The PDK used here is IHP SG13G2 with a modified .lib file: the timing, capacitance and power values were changed, while the .lef, .gds and wire RC files are unchanged. All results below are for the modified .lib, and differ from what the original PDK gives.

<file path="src/rtl/fetch_stage.sv">
// rtl/fetch_stage.sv - PC, instruction address and IF/ID capture for the 16-bit CPU.
// Optional FETCH_COUNT_EN adds a saturating count of captured instructions.
module fetch_stage #(
    parameter logic [15:0] RESET_PC    = 16'h0000,
    parameter int          MEM_BYTES   = 1024,
    parameter logic [3:0]  HALT_OPCODE = 4'b1111
) (
    input  logic        clk,
    input  logic        rst_n,
    input  logic        stall,
    input  logic        redirect,
    input  logic [15:0] redirect_pc,
    input  logic [15:0] ins_in,
    output logic [15:0] pc_out,
    output logic [15:0] ifid_ins,
    output logic [15:0] ifid_pc,
    output logic        ifid_valid,
`ifdef FETCH_COUNT_EN
    output logic [15:0] fetch_count,
`endif
    output logic        halted
);

    localparam logic ST_RUN  = 1'b0;
    localparam logic ST_HALT = 1'b1;

    // Redirect targets are masked into the memory window and forced to a word boundary.
    localparam logic [15:0] ADDR_MASK = 16'(MEM_BYTES - 1) & 16'hFFFE;
    localparam logic [15:0] WRAP_PC   = 16'(MEM_BYTES - 2);

    logic        state_q, state_d;
    logic [15:0] pc_q, pc_d;
    logic [15:0] ins_q, ins_d;
    logic [15:0] ipc_q, ipc_d;
    logic        valid_q, valid_d;
    logic        halted_q, halted_d;
    logic        capture;

    always_comb begin
        state_d  = state_q;
        pc_d     = pc_q;
        ins_d    = ins_q;
        ipc_d    = ipc_q;
        valid_d  = valid_q;
        halted_d = halted_q;
        capture  = 1'b0;
        if (state_q == ST_HALT) begin
            // halted rises together with the valid drop, after the halt word was presented.
            valid_d  = 1'b0;
            halted_d = 1'b1;
        end else if (redirect) begin
            pc_d    = redirect_pc & ADDR_MASK;
            valid_d = 1'b0;
        end else if (!stall) begin
            capture = 1'b1;
            ins_d   = ins_in;
            ipc_d   = pc_q;
            valid_d = 1'b1;
            pc_d    = (pc_q == WRAP_PC) ? 16'h0000 : pc_q + 16'd2;
            if (ins_in[15:12] == HALT_OPCODE) begin
                state_d = ST_HALT;
            end
        end
    end

    always_ff @(posedge clk) begin
        if (!rst_n) begin
            state_q  <= ST_RUN;
            pc_q     <= RESET_PC;
            ins_q    <= 16'h0000;
            ipc_q    <= 16'h0000;
            valid_q  <= 1'b0;
            halted_q <= 1'b0;
        end else begin
            state_q  <= state_d;
            pc_q     <= pc_d;
            ins_q    <= ins_d;
            ipc_q    <= ipc_d;
            valid_q  <= valid_d;
            halted_q <= halted_d;
        end
    end

`ifdef FETCH_COUNT_EN
    logic [15:0] count_q, count_d;

    always_comb begin
        count_d = count_q;
        if (capture && count_q != 16'hFFFF) begin
            count_d = count_q + 16'd1;
        end
    end

    always_ff @(posedge clk) begin
        if (!rst_n) begin
            count_q <= 16'h0000;
        end else begin
            count_q <= count_d;
        end
    end

    assign fetch_count = count_q;
`else
    logic unused_capture;
    assign unused_capture = capture;
`endif

    assign pc_out     = pc_q;
    assign ifid_ins   = ins_q;
    assign ifid_pc    = ipc_q;
    assign ifid_valid = valid_q;
    assign halted     = halted_q;

endmodule
</file>
<file path="config.mk">
export PLATFORM = ihp-sg13g2
export DESIGN_NAME = fetch_stage
export DESIGN_NICKNAME = d
export VERILOG_FILES = /design/src/rtl/fetch_stage.sv
export SDC_FILE = /design/constraint.sdc
export NUM_CORES = 1
export LEC_CHECK = 0
export BUFFER_PORTS_ARGS = -buffer_cell sg13g2_buf_2
export CAP_MARGIN = 30
export CORE_ASPECT_RATIO = 0.8
export CORE_MARGIN = 24
export CORE_UTILIZATION = 48
export CTS_BUF_LIST = sg13g2_buf_8
export DETAILED_ROUTE_END_ITERATION = 10
export LIB_FILES = /design/modified/sg13g2_stdcell_typ_1p20V_25C.lib
export PLACE_DENSITY = 0.85
export SKIP_CTS_REPAIR_TIMING = 1
export SYNTH_ARGS = -nofsm -noshare
export SYNTH_HDL_FRONTEND = slang
export SYNTH_SLANG_ARGS = --single-unit
</file>
<file path="constraint.sdc">
create_clock -name clk -period 1.3 [get_ports clk]
set_input_delay 0.13 -clock clk [delete_from_list [all_inputs] [get_ports clk]]
set_output_delay 0.13 -clock clk [all_outputs]
set_load 0.02 [all_outputs]
</file>
<file path="ihp-sg13g2_excerpts/config.mk">
# Excerpt of ihp-sg13g2/config.mk
# The design's config.mk overrides what is set with ?=.
export DONT_USE_CELLS += \
sg13g2_lgcp_1 \
sg13g2_sighold \
sg13g2_slgcp_1 \
sg13g2_dfrbp_2
export CORE_MARGIN ?= 17.5
export PLACE_DENSITY ?= 0.65
export MIN_ROUTING_LAYER    ?= Metal2
export MAX_ROUTING_LAYER    ?= Metal5
</file>
<file path="ihp-sg13g2_excerpts/tech.lef">
# Excerpt of ihp-sg13g2/lef/sg13g2_tech.lef
LAYER Metal2
  TYPE ROUTING ;
  DIRECTION VERTICAL ;
  PITCH 0.48 ;
  WIDTH 0.20 ;
END Metal2
LAYER Metal3
  TYPE ROUTING ;
  DIRECTION HORIZONTAL ;
  PITCH 0.42 ;
  WIDTH 0.20 ;
END Metal3
LAYER Metal4
  TYPE ROUTING ;
  DIRECTION VERTICAL ;
  PITCH 0.48 ;
  WIDTH 0.20 ;
END Metal4
LAYER Metal5
  TYPE ROUTING ;
  DIRECTION HORIZONTAL ;
  PITCH 0.42 ;
  WIDTH 0.20 ;
END Metal5
# Excerpt of ihp-sg13g2/lef/sg13g2_stdcell.lef
SITE CoreSite
  CLASS CORE ;
  SIZE 0.48 BY 3.78 ;
END CoreSite
</file>
<file path="ihp-sg13g2_excerpts/setRC.tcl">
# Excerpt of ihp-sg13g2/setRC.tcl
# kohm/um and pF/um, for estimates until the routed wires are extracted.
set_layer_rc -layer Metal2 -resistance 2.53519E-03 -capacitance 1.69121E-04
set_layer_rc -layer Metal3 -resistance 1.54329E-03 -capacitance 1.82832E-04
set_layer_rc -layer Metal4 -resistance 6.31424E-04 -capacitance 1.66454E-04
set_layer_rc -layer Metal5 -resistance 6.84051E-04 -capacitance 8.57431E-05
set_wire_rc -signal -resistance 2.07259E-03 -capacitance 1.73072E-04
set_wire_rc -clock -resistance 2.48603E-03 -capacitance 1.44812E-04
</file>
<file path="ihp-sg13g2_excerpts/modified/cells.lib">
/* Modified .lib (not the original IHP SG13G2 values) */
/* An excerpt, not the whole library; the values are the modified ones that the flow read. Cells:
   for some kinds of gate, the type with the most instances after synthesis of the first run. Some
   cells of the worst setup path after layout of the first run are included. Delay tables are given
   for some arcs of that path, cut to the rows and columns near its slews and loads. Of an arc's
   conditions, only those that set its delay on the path are kept. Further tables are examples, with
   their first few index points only. Everything else is left out. */
/* /design/modified/sg13g2_stdcell_typ_1p20V_25C.lib (modified) */
library (sg13g2_stdcell_typ_1p20V_25C) {
  delay_model : table_lookup;
  capacitive_load_unit (1,pf);
  leakage_power_unit : "1pW";
  time_unit : "1ns";
  voltage_unit : "1V";
  nom_voltage : 1.2;
  power_lut_template (POWER_7x7ds1) {
    variable_1 : input_transition_time;
    variable_2 : total_output_net_capacitance;
  }
  lu_table_template (TIMING_DELAY_7x7ds1) {
    variable_1 : input_net_transition;
    variable_2 : total_output_net_capacitance;
  }
  power_lut_template (passive_POWER_7x1ds1) {
    variable_1 : input_transition_time;
  }
  cell (sg13g2_a21o_1) {
    area : 12.7008;
    pin (X) {
      direction : "output";
      function : "((A1*A2)+B1)";
      timing () {
        related_pin : "B1";
        timing_sense : positive_unate;
        timing_type : combinational;
        when : "(A1 * !A2)";
        cell_rise (TIMING_DELAY_7x7ds1) {
          index_1 ("0.0186, 0.0966, 0.174, 0.3294");
          index_2 ("0.001, 0.0234");
          values ( \
            "0.0401994, 0.0905783", \
            "0.0660809, 0.117646", \
            "0.082232, 0.13557", \
            "0.104768, 0.16172" \
          );
        }
      }
    }
    pin (A1) {
      direction : "input";
      capacitance : 0.00214689;
    }
    pin (A2) {
      direction : "input";
      capacitance : 0.0022178;
    }
    pin (B1) {
      direction : "input";
      capacitance : 0.00207899;
    }
  }
  cell (sg13g2_a21oi_1) {
    area : 9.072;
    cell_leakage_power : 155.689;
    pin (Y) {
      direction : "output";
      function : "!((A1*A2)+B1)";
      internal_power () {
        related_pin : "B1";
        rise_power (POWER_7x7ds1) {
          index_1 ("0.0186, 0.0966, 0.174");
          index_2 ("0.001, 0.0234, 0.039");
          values ( \
            "0.00224888, 0.00269757, 0.00265618", \
            "0.00218927, 0.00244801, 0.00249617", \
            "0.00234369, 0.00237125, 0.00243092" \
          );
        }
      }
    }
    pin (A1) {
      direction : "input";
      capacitance : 0.002381;
    }
    pin (A2) {
      direction : "input";
      capacitance : 0.0024091;
    }
    pin (B1) {
      direction : "input";
      capacitance : 0.00227385;
    }
  }
  cell (sg13g2_and2_1) {
    area : 9.072;
    cell_leakage_power : 199.535;
    pin (X) {
      direction : "output";
      function : "(A*B)";
      timing () {
        related_pin : "A";
        timing_sense : positive_unate;
        timing_type : combinational;
        cell_rise (TIMING_DELAY_7x7ds1) {
          index_1 ("0.0186, 0.0966, 0.174");
          index_2 ("0.001, 0.0234");
          values ( \
            "0.0961314, 0.195869", \
            "0.142806, 0.243955", \
            "0.173436, 0.275783" \
          );
        }
      }
    }
    pin (A) {
      direction : "input";
      capacitance : 0.00305107;
    }
    pin (B) {
      direction : "input";
      capacitance : 0.00304334;
    }
  }
  cell (sg13g2_buf_1) {
    area : 7.2576;
    cell_leakage_power : 103.698;
    pin (X) {
      direction : "output";
      function : "A";
      timing () {
        related_pin : "A";
        timing_sense : positive_unate;
        timing_type : combinational;
        cell_rise (TIMING_DELAY_7x7ds1) {
          index_1 ("0.0186, 0.0966");
          index_2 ("0.001, 0.0234, 0.039, 0.0648");
          values ( \
            "0.0387667, 0.0899457, 0.123935, 0.180039", \
            "0.06472, 0.116398, 0.150443, 0.206458" \
          );
        }
        cell_fall (TIMING_DELAY_7x7ds1) {
          index_1 ("0.0966, 0.174, 0.3294");
          index_2 ("0.001, 0.0234, 0.039");
          values ( \
            "0.0666754, 0.110866, 0.138126", \
            "0.0822284, 0.127502, 0.154847", \
            "0.103526, 0.151779, 0.179051" \
          );
        }
      }
    }
    pin (A) {
      direction : "input";
      capacitance : 0.00178808;
    }
  }
  cell (sg13g2_dfrbpq_1) {
    area : 48.9888;
    cell_leakage_power : 755.564;
    pin (Q) {
      direction : "output";
      function : "IQ";
    }
    pin (CLK) {
      direction : "input";
      capacitance : 0.00232653;
      internal_power () {
        rise_power (passive_POWER_7x1ds1) {
          index_1 ("0.0186, 0.0966, 0.174");
          values ( \
            "0.012041, 0.0116199, 0.0116487" \
          );
        }
      }
    }
    pin (D) {
      direction : "input";
      capacitance : 0.00119248;
    }
    pin (RESET_B) {
      direction : "input";
      capacitance : 0.00427279;
    }
    ff (IQ,IQN) {
      clear : "RESET_B'";
      clocked_on : "CLK";
      next_state : "D";
    }
  }
  cell (sg13g2_dfrbpq_2) {
    area : 50.8032;
    pin (Q) {
      direction : "output";
      function : "IQ";
      timing () {
        related_pin : "CLK";
        timing_sense : non_unate;
        timing_type : rising_edge;
        cell_rise (TIMING_DELAY_7x7ds1) {
          index_1 ("0.0186, 0.0966");
          index_2 ("0.001, 0.0468");
          values ( \
            "0.226097, 0.322981", \
            "0.276788, 0.37366" \
          );
        }
      }
    }
    pin (CLK) {
      direction : "input";
      capacitance : 0.00233441;
    }
    pin (D) {
      direction : "input";
      capacitance : 0.00119556;
    }
    pin (RESET_B) {
      direction : "input";
      capacitance : 0.0043098;
    }
    ff (IQ,IQN) {
      clear : "RESET_B'";
      clocked_on : "CLK";
      next_state : "D";
    }
  }
  cell (sg13g2_inv_1) {
    area : 5.4432;
    cell_leakage_power : 54.8128;
    pin (Y) {
      direction : "output";
      function : "!(A)";
      timing () {
        related_pin : "A";
        timing_sense : negative_unate;
        timing_type : combinational;
        cell_rise (TIMING_DELAY_7x7ds1) {
          index_1 ("0.0186, 0.0966, 0.174");
          index_2 ("0.001, 0.0234, 0.039");
          values ( \
            "0.0213873, 0.0882928, 0.133262", \
            "0.0414267, 0.132474, 0.179236", \
            "0.0514377, 0.167471, 0.219686" \
          );
        }
      }
    }
    pin (A) {
      direction : "input";
      capacitance : 0.00246601;
    }
  }
  cell (sg13g2_mux2_1) {
    area : 18.144;
    cell_leakage_power : 359.655;
    pin (X) {
      direction : "output";
      function : "(!S*A0)+(S*A1)";
      timing () {
        related_pin : "A0";
        timing_sense : positive_unate;
        timing_type : combinational;
        cell_rise (TIMING_DELAY_7x7ds1) {
          index_1 ("0.0186, 0.0966, 0.174");
          index_2 ("0.001, 0.0234");
          values ( \
            "0.0676534, 0.128128", \
            "0.0980647, 0.158824", \
            "0.118759, 0.180283" \
          );
        }
      }
    }
    pin (A0) {
      direction : "input";
      capacitance : 0.00222444;
    }
    pin (A1) {
      direction : "input";
      capacitance : 0.00230769;
    }
    pin (S) {
      direction : "input";
      capacitance : 0.00404025;
    }
  }
  cell (sg13g2_nand2_1) {
    area : 7.2576;
    cell_leakage_power : 125.931;
    pin (Y) {
      direction : "output";
      function : "!(A*B)";
      internal_power () {
        related_pin : "B";
        rise_power (POWER_7x7ds1) {
          index_1 ("0.0186, 0.0966");
          index_2 ("0.001, 0.0234");
          values ( \
            "0.00239769, 0.00257904", \
            "0.00221017, 0.00241171" \
          );
        }
      }
    }
    pin (A) {
      direction : "input";
      capacitance : 0.00256848;
    }
    pin (B) {
      direction : "input";
      capacitance : 0.00265053;
    }
  }
  cell (sg13g2_nand4_1) {
    area : 10.8864;
    pin (Y) {
      direction : "output";
      function : "!(A*B*C*D)";
      timing () {
        related_pin : "B";
        timing_sense : negative_unate;
        timing_type : combinational;
        cell_fall (TIMING_DELAY_7x7ds1) {
          index_1 ("0.0966, 0.174");
          index_2 ("0.001, 0.0234");
          values ( \
            "0.121381, 0.351531", \
            "0.14442, 0.389494" \
          );
        }
      }
    }
    pin (A) {
      direction : "input";
      capacitance : 0.00255522;
    }
    pin (B) {
      direction : "input";
      capacitance : 0.0026792;
    }
    pin (C) {
      direction : "input";
      capacitance : 0.00269587;
    }
    pin (D) {
      direction : "input";
      capacitance : 0.00266941;
    }
  }
  cell (sg13g2_nor4_1) {
    area : 10.8864;
    cell_leakage_power : 85.7951;
    pin (Y) {
      direction : "output";
      function : "!(A+B+C+D)";
      timing () {
        related_pin : "B";
        timing_sense : negative_unate;
        timing_type : combinational;
        cell_rise (TIMING_DELAY_7x7ds1) {
          index_1 ("0.0186, 0.0966");
          index_2 ("0.001, 0.0234");
          values ( \
            "0.0932173, 0.317365", \
            "0.114269, 0.33945" \
          );
        }
      }
    }
    pin (A) {
      direction : "input";
      capacitance : 0.00277768;
    }
    pin (B) {
      direction : "input";
      capacitance : 0.00279279;
    }
    pin (C) {
      direction : "input";
      capacitance : 0.00276427;
    }
    pin (D) {
      direction : "input";
      capacitance : 0.00263431;
    }
  }
  cell (sg13g2_o21ai_1) {
    area : 9.072;
    cell_leakage_power : 167.165;
    pin (Y) {
      direction : "output";
      function : "!((A1+A2)*B1)";
      timing () {
        related_pin : "A1";
        timing_sense : negative_unate;
        timing_type : combinational;
        cell_rise (TIMING_DELAY_7x7ds1) {
          index_1 ("0.0186, 0.0966");
          index_2 ("0.001, 0.0234, 0.039");
          values ( \
            "0.0842203, 0.28177, 0.41704", \
            "0.120139, 0.3226, 0.458227" \
          );
        }
      }
    }
    pin (A1) {
      direction : "input";
      capacitance : 0.00340527;
    }
    pin (A2) {
      direction : "input";
      capacitance : 0.00337401;
    }
    pin (B1) {
      direction : "input";
      capacitance : 0.00324173;
    }
  }
  cell (sg13g2_or3_1) {
    area : 12.7008;
    pin (X) {
      direction : "output";
      function : "(A+B+C)";
      timing () {
        related_pin : "A";
        timing_sense : positive_unate;
        timing_type : combinational;
        cell_fall (TIMING_DELAY_7x7ds1) {
          index_1 ("0.0186, 0.0966");
          index_2 ("0.001, 0.0234");
          values ( \
            "0.122328, 0.191276", \
            "0.147175, 0.216266" \
          );
        }
      }
    }
    pin (A) {
      direction : "input";
      capacitance : 0.00308713;
    }
    pin (B) {
      direction : "input";
      capacitance : 0.00300788;
    }
    pin (C) {
      direction : "input";
      capacitance : 0.00285967;
    }
  }
  cell (sg13g2_or4_1) {
    area : 14.5152;
    cell_leakage_power : 199.815;
    pin (X) {
      direction : "output";
      function : "(A+B+C+D)";
    }
    pin (A) {
      direction : "input";
      capacitance : 0.00307954;
    }
    pin (B) {
      direction : "input";
      capacitance : 0.00297161;
    }
    pin (C) {
      direction : "input";
      capacitance : 0.00293262;
    }
    pin (D) {
      direction : "input";
      capacitance : 0.00283493;
    }
  }
  cell (sg13g2_tiehi) {
    area : 7.2576;
    cell_leakage_power : 66.1954;
    pin (L_HI) {
      direction : "output";
      function : "1";
    }
  }
}
</file>
(results with the modified .lib)
The excerpt's cells in the synthesized netlist of the first run
{"cell_type": "dfrbpq_1", "n": 49, "area_um2": 2400.5}
{"cell_type": "a21oi_1", "n": 44, "area_um2": 399.2}
{"cell_type": "nand2_1", "n": 39, "area_um2": 283.0}
{"cell_type": "buf_1", "n": 20, "area_um2": 145.2}
{"cell_type": "o21ai_1", "n": 15, "area_um2": 136.1}
{"cell_type": "nor4_1", "n": 9, "area_um2": 98.0}
{"cell_type": "nand4_1", "n": 8, "area_um2": 87.1}
{"cell_type": "inv_1", "n": 6, "area_um2": 32.7}
{"cell_type": "and2_1", "n": 5, "area_um2": 45.4}
{"cell_type": "a21o_1", "n": 4, "area_um2": 50.8}
{"cell_type": "mux2_1", "n": 3, "area_um2": 54.4}
{"cell_type": "or4_1", "n": 1, "area_um2": 14.5}
{"cell_type": "or3_1", "n": 1, "area_um2": 12.7}
{"cell_type": "tiehi", "n": 1, "area_um2": 7.3}
{"cell_type": "types not in the excerpt (17)", "n": 75, "area_um2": 774.6}
{"cell_type": "total", "n": 280, "area_um2": 4541.3}

Cell delays on the worst setup path of the routed design of the first run
With extracted wires. A load is pins plus wire; the timer also models wire resistance, so a delay can differ from the table's value at that load.
{"block": "layout_path_start", "path_type": "reg2reg", "launch_clock_arrival_ns": 0.1222}
{"cell_type": "dfrbpq_2", "pins": "CLK->Q", "edges": "rise->rise", "input_wire_delay_ns": 0.0000, "input_transition_ns": 0.0216, "fanout": 2, "load_pF": 0.0065, "arc_delay_ns": 0.2397}
{"cell_type": "buf_1", "pins": "A->X", "edges": "rise->rise", "input_wire_delay_ns": 0.0000, "input_transition_ns": 0.0388, "fanout": 7, "load_pF": 0.0331, "arc_delay_ns": 0.1176}
{"cell_type": "nand4_1", "pins": "B->Y", "edges": "rise->fall", "input_wire_delay_ns": 0.0002, "input_transition_ns": 0.1095, "fanout": 2, "load_pF": 0.0067, "arc_delay_ns": 0.1842}
{"cell_type": "buf_1", "pins": "A->X", "edges": "fall->fall", "input_wire_delay_ns": 0.0001, "input_transition_ns": 0.1440, "fanout": 4, "load_pF": 0.0188, "arc_delay_ns": 0.1117}
{"cell_type": "or3_1", "pins": "A->X", "edges": "fall->fall", "input_wire_delay_ns": 0.0002, "input_transition_ns": 0.0534, "fanout": 3, "load_pF": 0.0140, "arc_delay_ns": 0.1735}
{"cell_type": "nor4_1", "pins": "B->Y", "edges": "fall->rise", "input_wire_delay_ns": 0.0001, "input_transition_ns": 0.0649, "fanout": 1, "load_pF": 0.0031, "arc_delay_ns": 0.1267}
{"cell_type": "a21o_1", "pins": "B1->X", "edges": "rise->rise", "input_wire_delay_ns": 0.0000, "input_transition_ns": 0.1095, "fanout": 1, "load_pF": 0.0022, "arc_delay_ns": 0.0716}
{"block": "layout_path_end", "arrival_ns": 1.1478, "required_time_ns": 1.2720, "slack_ns": 0.1241}

(results with the modified .lib)
==> results.toml, run 1 <==
[run_status]
status = "finished clean"

[timing]
hold_violations = 0
drv_slew = 0
min_period_ns = 1.18
drv_fanout = 0
rsz0062_at_grt = "no"
fmax_ghz = 0.850
worst_pin_slew_ns = 0.236
slew_headroom = 0.906
finalSetupTns_ns = 0
fin_crit_sh = 0.905
setup-violations-final = 0
finalClockSkew_ns = 0.00314

[power]
vdd_drop_max_mv = 5.89
swShare = 0.146
intPower_mw = 2.98
leakagePower_nw = 255
power_density_nw_per_um2 = 591
share_comb_of_total_power = 0.080
pwr-share-seq = 0.661
switchingPower_mw = 0.509
power_frac_clock = 0.258

[floorplan]
start_util = 0.503
row_count = 22
taps = 0
die_y_um = 135
die-area_um2 = 21200
core_um2 = 9020
num_io_pins = 86
chipWidth_um = 157

[final_layout]
final_util = 0.656
num-nets-final = 470
multi_input_comb_area_um2 = 1870
fillers = 501
regArea_um2 = 2400
syn2layout_area_growth_pct = 30.2
drive_gt1_frac = 0.205
diodes = 0

[synth]
synthSimpleGateAreaFrac = 0.254
yosysTopAreaCellShare = 0.529
syn_inst = 280
syn_area_um2 = 4540
synth_area_leader_cell = "dfrbpq_1"
syn_area_per_cell_um2 = 16.2
synth.yosys.seq_area_share = 0.529
ys_seq_elements = 49
yosysUniqueCellTypes = 31
synth_comb_area_leader = "simple AND/OR/NAND/NOR gates"
synth-xor-area-share = 0
muxShareOfSynthArea = 0.0120
ys_warn_count = 1
synthTopCellsByArea = "dfrbpq_1, a21oi_1, nand2b_1"
synth_compound_area_frac = 0.146

[drt]
drt-total-wl_mm = 9.87
viasPerCell = 5.31
wl_metal4_um = 169
wl_metal3_mm = 4.38
final_antenna_net_count = 0
first_pass_iters = 4
vias = 2333
drc_errors = 0
routedWlPerCell_um = 22.5
wirelength_metal2_mm = 5.32
drt_iter0_drc = 94

[global_route]
grt_pass1_vias = 2448
grt_overflow = 0
grt_start_max_net_pins = 9
antenna_found_initial = 0
grtUsageTotal = 0.0636
grt_pass1_wl_mm = 15.3

[clocking]
clockBufferDepth = 2
tritoncts = "done"
htree_levels = 3
clock-root-buffer = "buf_8"
clk_pin_slew_ns = 0.02
clock_latency_ns = 0.12
cts_buffers = 9
cts_sinks = 49

[critical_path]
r2r_end = "pc_out[14]"
r2r_setup_slack_ns = 0.12
startpoint_type = "register"
reg2reg_depth = 6
worstPathMaxFanout = 7
critPathArrivalTime_ns = 1.15
reg2reg_from = "pc_out[3]"
end_kind = "register"
required_ns = 1.27
critPathKind = "reg2reg"

[place]
numPortBuffers = 76
gp_congestion = 0.506
dp_hpwl_mm = 8.00

[worst_hold_path]
min_path_type = "in2reg"
worstHoldPathCells = 3
hp-start = "ins_in[1]"
holdPathEnd = "ifid_ins[1]"

[job]
cap_violations = 0
## routing by layer
layer | global-route usage | part of all wire | vias up
Metal5 | 0 | 0 | -
Metal3 | 0.107 | 0.44 | 37
Metal4 | 0 | 0.017 | 0
Metal2 | 0.152 | 0.54 | 1030
Metal1 | - | - | 1266
## cell usage after synthesis
master and count:
nor2b_1 3, a21oi_1 44, nor4_2 1, nand3_1 10, and4_2 1, nand2b_1 36, and3_1 2, buf_8 1
a21oi_2 1, or3_1 1, tiehi 1, buf_16 1, a22oi_1 3, nand2_1 39, nand4_1 8, nor2_1 7
a21o_1 4, buf_1 20, or4_1 1, and4_1 1, and2_1 5, tielo 1, nor3_1 3, buf_2 1
inv_1 6, dfrbpq_1 49, nand3b_1 1, mux2_1 3, nor4_1 9, o21ai_1 15, a221oi_1 2
## sequential cells by signal, summed over array words and instances (netlist names)
| name | cells |
|---|---|
| pc_out | 15 |
| halted | 1 |
| ifid_pc | 15 |
| ifid_valid | 1 |
| ifid_ins | 16 |
| state_q | 1 |
## cells in the final DEF, fill, tap and decap left out, types with 2 or more instances in the layout
cell type / n
nor4_1: 9
buf_2: 76
nor3_1: 3
a21oi_1: 44
tiehi: 49
mux2_1: 3
buf_1: 41
tielo: 2
inv_1: 13
a22oi_1: 3
buf_8: 9
o21ai_1: 15
nand3_1: 10
dfrbpq_2: 2
nand2_1: 39
and2_1: 5
nor2_1: 7
dfrbpq_1: 47
and3_1: 2
nor2b_1: 3
nand4_1: 8
a221oi_1: 2
nand2b_1: 36
a21o_1: 4
## critical path: stages (launching register included)
cell and delay (ns):
dfrbpq_2 0.24, buf_1 0.12, nand4_1 0.18, buf_1 0.11, or3_1 0.17, nor4_1 0.13, a21o_1 0.07
## cells by family after synthesis
logic type / after synthesis
simple gates: 128
compound gates: 69
flops: 49
buf+inv: 29
mux: 3
other cells: 2
## area by class of cell
class,instances,area share
Sequential cell,49,0.406
Multi-Input combinational cell,200,0.316
Timing Repair Buffer,117,0.167
Tie cell,51,0.0626
Clock buffer,9,0.0359
Clock inverter,7,0.00644
Inverter,6,0.00552
## power by group through the flow
stage          Sequential [mW]  Clock [mW]  Combinational, mW
2_1_floorplan             2.36           0              0.146
3_3_place_gp              2.32           0              0.274
3_5_place_dp              2.33           0              0.279
4_1_cts                   2.31       0.923              0.281
5_1_grt                   2.31       0.978              0.312
6_report                  2.31       0.902              0.280
## how the worst max path moves through the flow
| stage | from | slack (ns) | cells past startpoint | endpoint |
|---|---|---|---|---|
| global placement | pc_out[3] | 0.14 | 6 | pc_out[14] |
| finish | pc_out[3] | 0.12 | 6 | pc_out[14] |
| detailed placement | pc_out[3] | 0.12 | 6 | pc_out[14] |
| floorplan | pc_out[4] | 0.007 | 4 | pc_out[10] |
| CTS | pc_out[3] | 0.11 | 6 | pc_out[14] |
| global route | pc_out[3] | 0.01 | 6 | pc_out[15] |
## stage by stage
stage	cell area [um2]	power [mW]	setup slack, ns	hold WS (ns)	cells
6_report	5910	3.49	0.124	0.168	439
5_1_grt	5910	3.60	0.0120	0.169	439
4_1_cts	5910	3.51	0.112	0.162	439
3_5_place_dp	5660	2.60	0.122	0.297	423
3_3_place_gp	5660	2.60	0.136	0.291	423
2_1_floorplan	4900	2.50	0.00727	0.239	329
No activity file was read; power rests on OpenSTA's default activity.
==> run 2: changes to the inputs <==
--- a/config.mk
+++ b/config.mk
@@ -6,15 +6,16 @@
 export NUM_CORES = 1
 export LEC_CHECK = 0
 export BUFFER_PORTS_ARGS = -buffer_cell sg13g2_buf_2
-export CAP_MARGIN = 30
+export CAP_MARGIN = 10
 export CORE_ASPECT_RATIO = 0.8
 export CORE_MARGIN = 24
-export CORE_UTILIZATION = 48
+export CORE_UTILIZATION = 53
 export CTS_BUF_LIST = sg13g2_buf_8
 export DETAILED_ROUTE_END_ITERATION = 10
 export LIB_FILES = /design/modified/sg13g2_stdcell_typ_1p20V_25C.lib
-export PLACE_DENSITY = 0.85
+export PLACE_DENSITY = 0.89
 export SKIP_CTS_REPAIR_TIMING = 1
+export SLEW_MARGIN = 0
 export SYNTH_ARGS = -nofsm -noshare
 export SYNTH_HDL_FRONTEND = slang
 export SYNTH_SLANG_ARGS = --single-unit
==> constraint.sdc (replaced) <==
create_clock -name clk -period 1.2 [get_ports clk]
set_input_delay 0.12 -clock clk [delete_from_list [all_inputs] [get_ports clk]]
set_output_delay 0.12 -clock clk [all_outputs]
set_load 0.02 [all_outputs]
(results with the modified .lib)
==> run 2 against run 1 <==
Critical path depth fell by 1; design area rose by 0.15%; highest routed layer unchanged; count of clock-buffer cells in the layout did not move; wire length rose by 1.9%; hold slack got worse by 0.011 ns; setup slack got worse by 0.067 ns; sequential share of layout area barely moved.
==> results.toml, run 2 (synthesis results as in run 1) <==
[critical_path]
critPathArrivalTime_ns = 1.10
cp-startpoint = "pc_out[1]"
path_buf_inv = 1
worstPathMaxFanout = 6
critPathKind = "reg2reg"
cp_slowest_stage_delay_ns = 0.30
required_ns = 1.15
end_kind = "register"
reg2reg_from = "pc_out[1]"
cp_top_family = "simple AND/OR/NAND/NOR gates"
cp_slowest_cell = "and4_2"
cp_cell_sequence = "and4_2, buf_2, nand2_2, o21ai_1, a221oi_1"
startpoint_type = "register"

[final_layout]
fillers = 377
drive_gt1_frac = 0.214
syn2layout_area_growth_pct = 30.4
num-nets-final = 470
diodes = 0
final_common_cell = "buf_2"
regArea_um2 = 2410
final_cell_mix = "buf_2, tiehi, dfrbpq_1"
multi_input_comb_area_um2 = 1870
largest_reg_flops = 16

[floorplan]
row_count = 21
chipWidth_um = 151
die_y_um = 131
start_util = 0.554
core_um2 = 8190
taps = 0
num_io_pins = 86
die-area_um2 = 19800

[timing]
worst_slack_ns = 0.0567
hold_ws_ns = 0.157
setup-violations-final = 0
rsz0062_at_grt = "no"
drv_slew = 0
hold_violations = 0
fin_crit_sh = 0.953
slew_headroom = 0.902
fmax_ghz = 0.875
worst_pin_slew_ns = 0.246
min_period_ns = 1.14
finalClockSkew_ns = 0.00213
drv_fanout = 0
finalSetupTns_ns = 0

[place]
gp_congestion = 0.514
dp_hpwl_mm = 8.22
numPortBuffers = 76
pre_cts_ws_ns = 0.0178

[clocking]
clk_pin_slew_ns = 0.02
cts_sinks = 49
tritoncts = "done"
clockBufferDepth = 2
clock-root-buffer = "buf_8"
clock_latency_ns = 0.12
cts_buffers = 9
htree_levels = 3

[global_route]
grt_pass1_wl_mm = 15.8
grt_start_max_net_pins = 9
grt_overflow = 0
antenna_found_initial = 0
grt_pass1_vias = 2475
grtUsageTotal = 0.0691

[drt]
drc_errors = 0
viasPerCell = 5.45
drt-total-wl_mm = 10.1
wl_metal4_um = 368
routedWlPerCell_um = 22.9
drt_iter0_drc = 105
first_pass_iters = 4
wl_metal3_mm = 4.33
vias = 2391
final_antenna_net_count = 0
wirelength_metal2_mm = 5.36

[power]
leakagePower_nw = 208
vdd_drop_max_mv = 4.77
power_density_nw_per_um2 = 640

[job]
cap_violations = 0

[worst_hold_path]
min_path_type = "in2reg"
hp-start = "ins_in[11]"

[run_status]
status = "finished clean"
==> run 2: cell types whose count changed in the layout (fill, tap and decap cells not counted) <==
cell      before  now
buf_2         76   77
dfrbpq_2       2    4
nand2_1       39   38
buf_1         41   40
nand2_2        0    1
dfrbpq_1      47   45
==> run 2: per-layer routing <==
layer   GRT usage  share of wire  up-vias
Metal1          -              -     1266
Metal2      0.171           0.53     1049
Metal3      0.109           0.43       76
Metal4    0.00294          0.037        0
Metal5          0              0        -
==> run 2: where the power goes <==
group | internal, mW | switching [mW]
Combinational | 0.134 | 0.171
Clock | 0.612 | 0.364
Sequential | 2.49 | 0.0198
Total | 3.23 | 0.555
==> run 2: area by class of cell <==
| class | instances | area share |
|---|---|---|
| Timing Repair Buffer | 117 | 0.167 |
| Clock inverter | 7 | 0.00643 |
| Inverter | 6 | 0.00551 |
| Multi-Input combinational cell | 200 | 0.316 |
| Sequential cell | 49 | 0.406 |
| Clock buffer | 9 | 0.0358 |
| Tie cell | 51 | 0.0625 |
==> run 2: final timing paths <==
check / to / cells past startpoint / slack (ns)
worst max-delay path: pc_out[5] / 5 / 0.06
worst min-delay path: ifid_ins[11] / 3 / 0.16
worst max register to register: pc_out[5] / 5 / 0.06
worst min register to register: ifid_valid / 2 / 0.35
==> run 2: worst register-to-register path, stage delays in order, from the launching register on <==
cell      delay [ns]
dfrbpq_2        0.27
and4_2          0.30
buf_2           0.10
nand2_2         0.08
o21ai_1         0.15
a221oi_1        0.07
==> run 2: through the flow <==
step,total power [mW],std cells,utilization,instance area (um2)
4_1_cts,3.80,439,0.722,5920
5_1_grt,3.91,439,0.723,5920
3_5_place_dp,2.83,423,0.692,5670
3_3_place_gp,2.81,423,0.692,5670
6_report,3.79,439,0.723,5920
2_1_floorplan,2.71,329,-,4900
